### src/rtl/memory_access_stage.sv
// Memory-access pipeline stage: req/ack data-memory port, store lane alignment, load extension, MEM/WB register.
// Optional misaligned-access trap enabled by defining MISALIGN_TRAP_EN (adds MisalignW output).
module memory_access_stage #(
  parameter int unsigned DATA_WIDTH = 32,
  parameter int unsigned ADDR_WIDTH = 5
) (
  input  logic                  clk,
  input  logic                  rst_n,
  input  logic                  RegWriteM,
  input  logic [1:0]            ResultSrcM,
  input  logic                  MemWriteM,
  input  logic [2:0]            MemoryOpM,
  input  logic [DATA_WIDTH-1:0] ALUResultM,
  input  logic [DATA_WIDTH-1:0] WriteDataM,
  input  logic [ADDR_WIDTH-1:0] RdM,
  input  logic [DATA_WIDTH-1:0] PCPlus4M,
  output logic                  mem_req,
  output logic                  mem_we,
  output logic [DATA_WIDTH-1:0] mem_addr,
  output logic [DATA_WIDTH-1:0] mem_wdata,
  output logic [3:0]            mem_wstrb,
  input  logic                  mem_ack,
  input  logic [DATA_WIDTH-1:0] mem_rdata,
  output logic                  StallM,
`ifdef MISALIGN_TRAP_EN
  output logic                  MisalignW,
`endif
  output logic                  RegWriteW,
  output logic [1:0]            ResultSrcW,
  output logic [DATA_WIDTH-1:0] ALUResultW,
  output logic [DATA_WIDTH-1:0] ReadDataW,
  output logic [ADDR_WIDTH-1:0] RdW,
  output logic [DATA_WIDTH-1:0] PCPlus4W
);

  localparam int unsigned STRB_W = 4;
  localparam logic [2:0] OP_B  = 3'b000;
  localparam logic [2:0] OP_H  = 3'b001;
  localparam logic [2:0] OP_W  = 3'b010;
  localparam logic [2:0] OP_BU = 3'b100;
  localparam logic [2:0] OP_HU = 3'b101;

  typedef enum logic {S_IDLE, S_WAIT} state_e;

  state_e state_q, state_d;

  logic                  is_load;
  logic                  access;
  logic                  misalign;
  logic                  go;
  logic [1:0]            byte_off;
  logic [7:0]            rd_byte;
  logic [15:0]           rd_half;
  logic [DATA_WIDTH-1:0] load_data;

  assign is_load  = (ResultSrcM == 2'b01);
  assign access   = MemWriteM | is_load;
  assign byte_off = ALUResultM[1:0];

`ifdef MISALIGN_TRAP_EN
  always_comb begin
    misalign = 1'b0;
    if (access) begin
      case (MemoryOpM)
        OP_H, OP_HU: misalign = byte_off[0];
        OP_W:        misalign = (byte_off != 2'b00);
        default:     misalign = 1'b0;
      endcase
    end
  end
`else
  assign misalign = 1'b0;
`endif

  assign go = access & ~misalign;

  // Store lane steering: halfwords always land on an even lane pair
  assign mem_we   = MemWriteM;
  assign mem_addr = {ALUResultM[DATA_WIDTH-1:2], 2'b00};

  always_comb begin
    mem_wstrb = '0;
    mem_wdata = '0;
    if (MemWriteM) begin
      case (MemoryOpM)
        OP_B: begin
          mem_wstrb = STRB_W'(4'b0001 << byte_off);
          mem_wdata = {4{WriteDataM[7:0]}};
        end
        OP_H: begin
          mem_wstrb = byte_off[1] ? 4'b1100 : 4'b0011;
          mem_wdata = {2{WriteDataM[15:0]}};
        end
        default: begin
          mem_wstrb = 4'b1111;
          mem_wdata = WriteDataM;
        end
      endcase
    end
  end

  // Load extraction from the aligned read word
  always_comb begin
    case (byte_off)
      2'd0:    rd_byte = mem_rdata[7:0];
      2'd1:    rd_byte = mem_rdata[15:8];
      2'd2:    rd_byte = mem_rdata[23:16];
      default: rd_byte = mem_rdata[31:24];
    endcase
    rd_half = byte_off[1] ? mem_rdata[31:16] : mem_rdata[15:0];
  end

  always_comb begin
    load_data = '0;
    if (is_load && !misalign) begin
      case (MemoryOpM)
        OP_B:    load_data = {{24{rd_byte[7]}}, rd_byte};
        OP_BU:   load_data = {24'd0, rd_byte};
        OP_H:    load_data = {{16{rd_half[15]}}, rd_half};
        OP_HU:   load_data = {16'd0, rd_half};
        default: load_data = mem_rdata;
      endcase
    end
  end

  always_ff @(posedge clk or negedge rst_n) begin
    if (!rst_n) state_q <= S_IDLE;
    else        state_q <= state_d;
  end

  // Request/stall are forced low while reset is asserted so an abort is visible immediately
  always_comb begin
    state_d = state_q;
    mem_req = 1'b0;
    StallM  = 1'b0;
    case (state_q)
      S_IDLE: begin
        mem_req = rst_n & go;
        StallM  = rst_n & go & ~mem_ack;
        if (go && !mem_ack) state_d = S_WAIT;
      end
      S_WAIT: begin
        mem_req = rst_n;
        StallM  = rst_n & ~mem_ack;
        if (mem_ack) state_d = S_IDLE;
      end
      default: state_d = S_IDLE;
    endcase
  end

  // MEM/WB register; a stalled cycle becomes a bubble
  always_ff @(posedge clk or negedge rst_n) begin
    if (!rst_n) begin
      RegWriteW  <= 1'b0;
      ResultSrcW <= 2'b00;
      ALUResultW <= '0;
      ReadDataW  <= '0;
      RdW        <= '0;
      PCPlus4W   <= '0;
`ifdef MISALIGN_TRAP_EN
      MisalignW  <= 1'b0;
`endif
    end else if (StallM) begin
      RegWriteW  <= 1'b0;
      RdW        <= '0;
`ifdef MISALIGN_TRAP_EN
      MisalignW  <= 1'b0;
`endif
    end else begin
      RegWriteW  <= RegWriteM & ~misalign;
      ResultSrcW <= ResultSrcM;
      ALUResultW <= ALUResultM;
      ReadDataW  <= load_data;
      RdW        <= RdM;
      PCPlus4W   <= PCPlus4M;
`ifdef MISALIGN_TRAP_EN
      MisalignW  <= misalign;
`endif
    end
  end

endmodule

### config.mk
export PLATFORM = asap7
export DESIGN_NAME = memory_access_stage
export DESIGN_NICKNAME = d
export VERILOG_FILES = /design/src/rtl/memory_access_stage.sv
export SDC_FILE = /design/constraint.sdc
export NUM_CORES = 1
export LEC_CHECK = 0
export BUFFER_PORTS_ARGS = -buffer_cell BUFx2_ASAP7_75t_R
export CELL_PAD_IN_SITES_DETAIL_PLACEMENT = 1
export CELL_PAD_IN_SITES_GLOBAL_PLACEMENT = 1
export CORE_MARGIN = 1
export CORE_UTILIZATION = 39
export CORNER = BC
export CTS_CLUSTER_DIAMETER = 10
export DETAILED_ROUTE_END_ITERATION = 8
export HOLD_SLACK_MARGIN = 3.0
export PLACE_DENSITY_LB_ADDON = 0.25
export SKIP_LAST_GASP = 1
export SLEW_MARGIN = 20
export SYNTH_ARGS = -nofsm -noshare
export SYNTH_HDL_FRONTEND = slang
export SYNTH_SLANG_ARGS = --single-unit
### constraint.sdc
# times in ps, capacitances in fF
create_clock -name clk -period 324 [get_ports clk]
set_input_delay 64.8 -clock clk [delete_from_list [all_inputs] [get_ports clk]]
set_output_delay 64.8 -clock clk [all_outputs]
set_load 5 [all_outputs]
# Yosys cells after proc, flatten, opt, wreduce, memory -nomap -nowiden
# Cells that the tools add are included.
[totals]
out_inout_bits = 175
wordCells = 40
inputBits = 143
reg_bits = 105
[op_classes]
n_shift = 1
reduce_logical = 4
eq_ne = 6
mux = 16
bitwise = 6
[ops]
columns = ["cell", "n"]
rows = [
  ["$pmux W32 S4", 1],
  ["$mux W32", 2],
  ["$pmux W32 S2", 1],
  ["$pmux W8 S3", 1],
  ["$mux W16", 1],
  ["$mux W4", 2],
  ["$pmux W4 S2", 1],
  ["$eq A3 B3 Y1 const B", 2],
  ["$pmux W1 S2", 3],
  ["$mux W5", 1],
  ["$eq A2 B1 Y1 const B", 2],
  ["$shl A1 B2 Y4 const A", 1],
  ["$and A1 B1 Y1", 3],
  ["$eq A3 B1 Y1 const B", 1],
  ["$logic_not A3 Y1", 1],
  ["$mux W1", 3],
  ["$eq A2 B2 Y1 const B", 1],
  ["$logic_not A2 Y1", 1],
  ["$not A1 Y1", 2],
  ["$logic_and A1 B1 Y1", 1],
  ["$logic_not A1 Y1", 1],
  ["$or A1 B1 Y1", 1],
]

# Longest topological paths before layout
[depth]
depth_word = 6
depth_mapped = 8
ltp_nobuf = 6

# Worst setup path after synthesis
# OpenSTA, ideal clock, no wires.
[synth_path]
path_kind = "in2out"
startpoint = "input MemoryOpM[1]"
endpoint = "output mem_wstrb[0]"
arrival_ps = 196.3
setup_slack_ps = 62.9
path_stages = 7
t_required_ps = 259.2
path_buffers = 4
path_cell_list = "BUFx2 > NOR2x1 > BUFx2 > BUFx2 > BUFx2 > OA21x2 > NOR2x1"
[synth_via]
elab_chain_cells = 3
elab_cells_between_ends = 4
classes_between = "eq/ne (1); mux (2); reduce/logical (1)"
[synth_lines]
columns = ["element", "line_no", "text"]
rows = [
  ["start: declaration", "12", "input logic [2:0] MemoryOpM,"],
  ["$eq A3 B1 Y1 / $logic_not A3 Y1 (equally long branches)", "85", "case (MemoryOpM)"],
  ["$pmux W4 S2 (*)", "85", ""],
  ["$mux W4 (*)", "84", "if (MemWriteM) begin"],
  ["end: declaration", "21", "output logic [3:0] mem_wstrb,"],
]
# Mark *: on every way between the ends. The rest lies on a longest branch, timed or not.

# Worst setup path after layout
[layout_path]
startpoint = "input MemoryOpM[1]"
endpoint = "output mem_wdata[31]"
[layout_via]
elab_chain_cells = 3
elab_cells_between_ends = 4
classes_between = "eq/ne (1); mux (2); reduce/logical (1)"
[layout_lines]
columns = ["element", "line_no", "text"]
rows = [
  ["$eq A3 B1 Y1 / $logic_not A3 Y1 (equally long branches)", "85", ""],
  ["$pmux W32 S2 (*)", "85", ""],
  ["$mux W32 (*)", "84", ""],
  ["end: declaration", "20", "output logic [DATA_WIDTH-1:0] mem_wdata,"],
]
# Marks and branches as above.

==> results.sh <==
export IMPL_timing_setup_tns_ps=0
export IMPL_syn_mean_instance_area_sq_um=0.131
export IMPL_die_height_microns=16.9
export IMPL_cts_tree="built"
export IMPL_timing_final_hold_violations=0
export IMPL_synth_sequential_area_ratio_pct=46.0
export IMPL_max_buffers_root_to_sink=2
export IMPL_netlist_top_cells_count="INVx1 (136), AND2x2 (115), DFFASRHQNx1 (105)"
export IMPL_finalCriticalPeriod_ps=278
export IMPL_timing_setup_critical_path_class="primary input to primary output"
export IMPL_power_frac_comb_pct=36.6
export IMPL_post_synth_main_area_contributors="DFFASRHQNx1 (46%), AND2x2 (12%), INVx1 (6.9%)"
export IMPL_post_synth_inst_count=662
export IMPL_grt_start_max_net_pins=107
export IMPL_clkLatencyLatePin_ps=50
export IMPL_power_internal_mw=0.678
export IMPL_design_area_sq_um=115
export IMPL_wl_m4_microns=291
export IMPL_max_cap_violations=0
export IMPL_post_layout_total_power_mw=1.11
export IMPL_synth_area_leader_cell="DFFASRHQNx1"
export IMPL_leakagePower_nw=55.3
export IMPL_holdCritPathClass="primary input to register"
export IMPL_worstSetupStartpoint="MemoryOpM[1]"
export IMPL_syn2layout_area_growth_pct=32.5
export IMPL_fin_nets=1172
export IMPL_final_period_utilization_pct=85.9
export IMPL_hold_path_startpoint="mem_ack"
export IMPL_rsz0062_at_grt="no"
export IMPL_postCtsSetupRepairBufs=0
export IMPL_layoutNonFillerInstCount=1142
export IMPL_clock_sinks=105
export IMPL_data_arrival_critical_path_ps=214
export IMPL_die_area_sq_um=285
export IMPL_power_share_switching_pct=38.9
export IMPL_cts_hold_fix_buffers=0
export IMPL_cts_htree_levels=3
export IMPL_seqPwrFrac_pct=37.4
export IMPL_initial_utilization_pct=39.9
export IMPL_leading_register_cell_type_out_of_synthesis="DFFASRHQNx1"
export IMPL_peakVddDrop_mv=3.14
export IMPL_synthesis_yosys_warnings=1
export IMPL_ys_ff_latch=105
export IMPL_worstMarginPinSlew_ps=161
export IMPL_numPlacedInstances=1126
export IMPL_cts_made_buffers=9
export IMPL_run_status="completed"
export IMPL_gp_congestion=0.560
export IMPL_via_count=7227
export IMPL_final_max_slew_violation_count=0
export IMPL_powerDensity_nw_per_um2=9700
export IMPL_synth_largest_type_area_fraction_pct=46.0
export IMPL_worst_path_clk_slew_ps=24
export IMPL_hold_slack_ps=22.0
export IMPL_globalRouteTotalUtil_pct=10.2
export IMPL_m2_length_microns=904
export IMPL_clock_skew_final_ps=3.50
export IMPL_firstDrtPassIters=4
export IMPL_startpoint_type="primary input"
export IMPL_syn_cell_area_sq_um=86.4
export IMPL_power_switching_mw=0.433
export IMPL_vias_per_cell=6.33
export IMPL_post_route_drc_count=0
export IMPL_wl_per_cell_microns=2.15
export IMPL_cts_root_buf="BUFx4"
export IMPL_io_pins=318
export IMPL_m3WireLength_microns=1070
export IMPL_count_of_instances_resized_after_the_clock_tree_is_built=0
export IMPL_rr_startpoint="state_q"
export IMPL_power_frac_clock_pct=25.9
export IMPL_async_flop_share_pct=100
export IMPL_worst_ep_required_time_ps=259
export IMPL_ant_nets=0
export IMPL_timing_max_slew_rel_slack_pct=49.7
export IMPL_port_buffer_cells=315
export IMPL_globalRouteOverflowTotal=0
export IMPL_row_count=54
export IMPL_die_w_microns=16.9
export IMPL_final_setup_viol_count=0
export IMPL_place_area_sq_um=112
export IMPL_antenna_cells_inserted=0
export IMPL_floorplan_core_area_sq_um=217
export IMPL_post_synth_num_cell_types=26
export IMPL_fmaxAchievable_ghz=3.59
export IMPL_critical_path_max_fanout=21
export IMPL_layout_drive_gt1_share_pct=53.3
export IMPL_n_fill_cell=1707
export IMPL_drt_wl_total_microns=2450
export IMPL_number_of_global_route_vias_before_repair=7033
export IMPL_grt_pass1_wl_microns=3680
export IMPL_post_detailed_placement_half_perimeter_wirelength_microns=1910
export IMPL_initialDrtViolationCount=203
export IMPL_yosys_cell_count_top_type="INVx1"
export IMPL_cp_endpoint_kind="primary output"
## area by class of cell
class	count	area (sq um)	area share [%]
inverter	138	6.08	5.31
multi-input combinational	342	34.4	30.1
timing repair buffer	326	24.0	20.9
tie	107	4.68	4.09
clock inverter	5	1.18	1.03
clock buffer	11	1.22	1.07
tap	108	3.15	2.75
sequential	105	39.8	34.8
## sequential cells by signal, indices dropped and copies added (netlist names)
signal / cells
RdW: 5
RegWriteW: 1
ResultSrcW: 2
ReadDataW: 32
PCPlus4W: 32
ALUResultW: 32
state_q: 1
## kinds of logic after synthesis
family,count (synthesis),share of synthesized area [%]
AO/OA/AOI/OAI,185,23.8
buffers and inverters,213,14.0
flip-flops,105,46.0
other,2,0.101
AND/OR/NAND/NOR,157,16.0
## placed cells by master, fill, tap and decap left out
cell type / count
BUFx2: 316
BUFx6f: 1
AO221x1: 28
INVx4: 1
AND4x1: 1
OR3x2: 1
TIELOx1: 2
AO211x2: 1
NOR2x1: 16
AO32x1: 19
NAND2x1: 17
OR2x2: 2
DFFASRHQNx1: 105
CKINVDCx6p67: 2
OR4x1: 3
OR3x1: 2
BUFx4: 9
AO21x1: 37
BUFx3: 10
AO21x2: 50
TIEHIx1: 105
OAI21x1: 5
CKINVDCx5p33: 1
OA211x2: 25
INVx2: 1
AO22x1: 7
BUFx12: 1
OA21x2: 13
AND2x2: 115
INVx1: 136
INVx3: 2
## power by group through the flow
stage               combinational, mW  sequential (mW)  clock [mW]
floorplan                       0.282            0.425           0
CTS                             0.410            0.416       0.293
global route                    0.424            0.418       0.306
global placement                0.406            0.426           0
finish                          0.407            0.416       0.288
detailed placement              0.408            0.427           0
## stage by stage
stage	utilization, %	worst slack [ps]
floorplan	-	62.9
global placement	51.8	45.6
detailed placement	51.8	44.4
CTS	52.9	44.5
global route	52.9	38.1
finish	52.9	45.6
## worst max-delay path, cell delays in order
cell and delay (ps):
BUFx2 13, NOR2x1 40, OA211x2 47, INVx1 6, OA211x2 19, BUFx2 20
## path summary, 6_finish.rpt
path                                       to  slack [ps]  cells after the start
worst min-delay path                  state_q          22                      2
max in group asynchronous       ReadDataW[31]         246                      2
worst max register to register  ALUResultW[1]         107                      4
worst min register to register   ReadDataW[2]          39                      1
worst max-delay path            mem_wdata[31]          46                      6
min in group asynchronous       ReadDataW[22]          43                      2
## layer usage
layer  vias to the layer above  global-route usage (%)  part of all wire [%]
M6                           0                       0                     0
M4                         182                    4.37                    12
M5                           0                    4.62                   7.7
M1                        2724                       -                     -
M7                           -                       0                     0
M2                        3796                    22.8                    37
M3                         525                    18.7                    44
No activity file was read; power rests on OpenSTA's default activity.
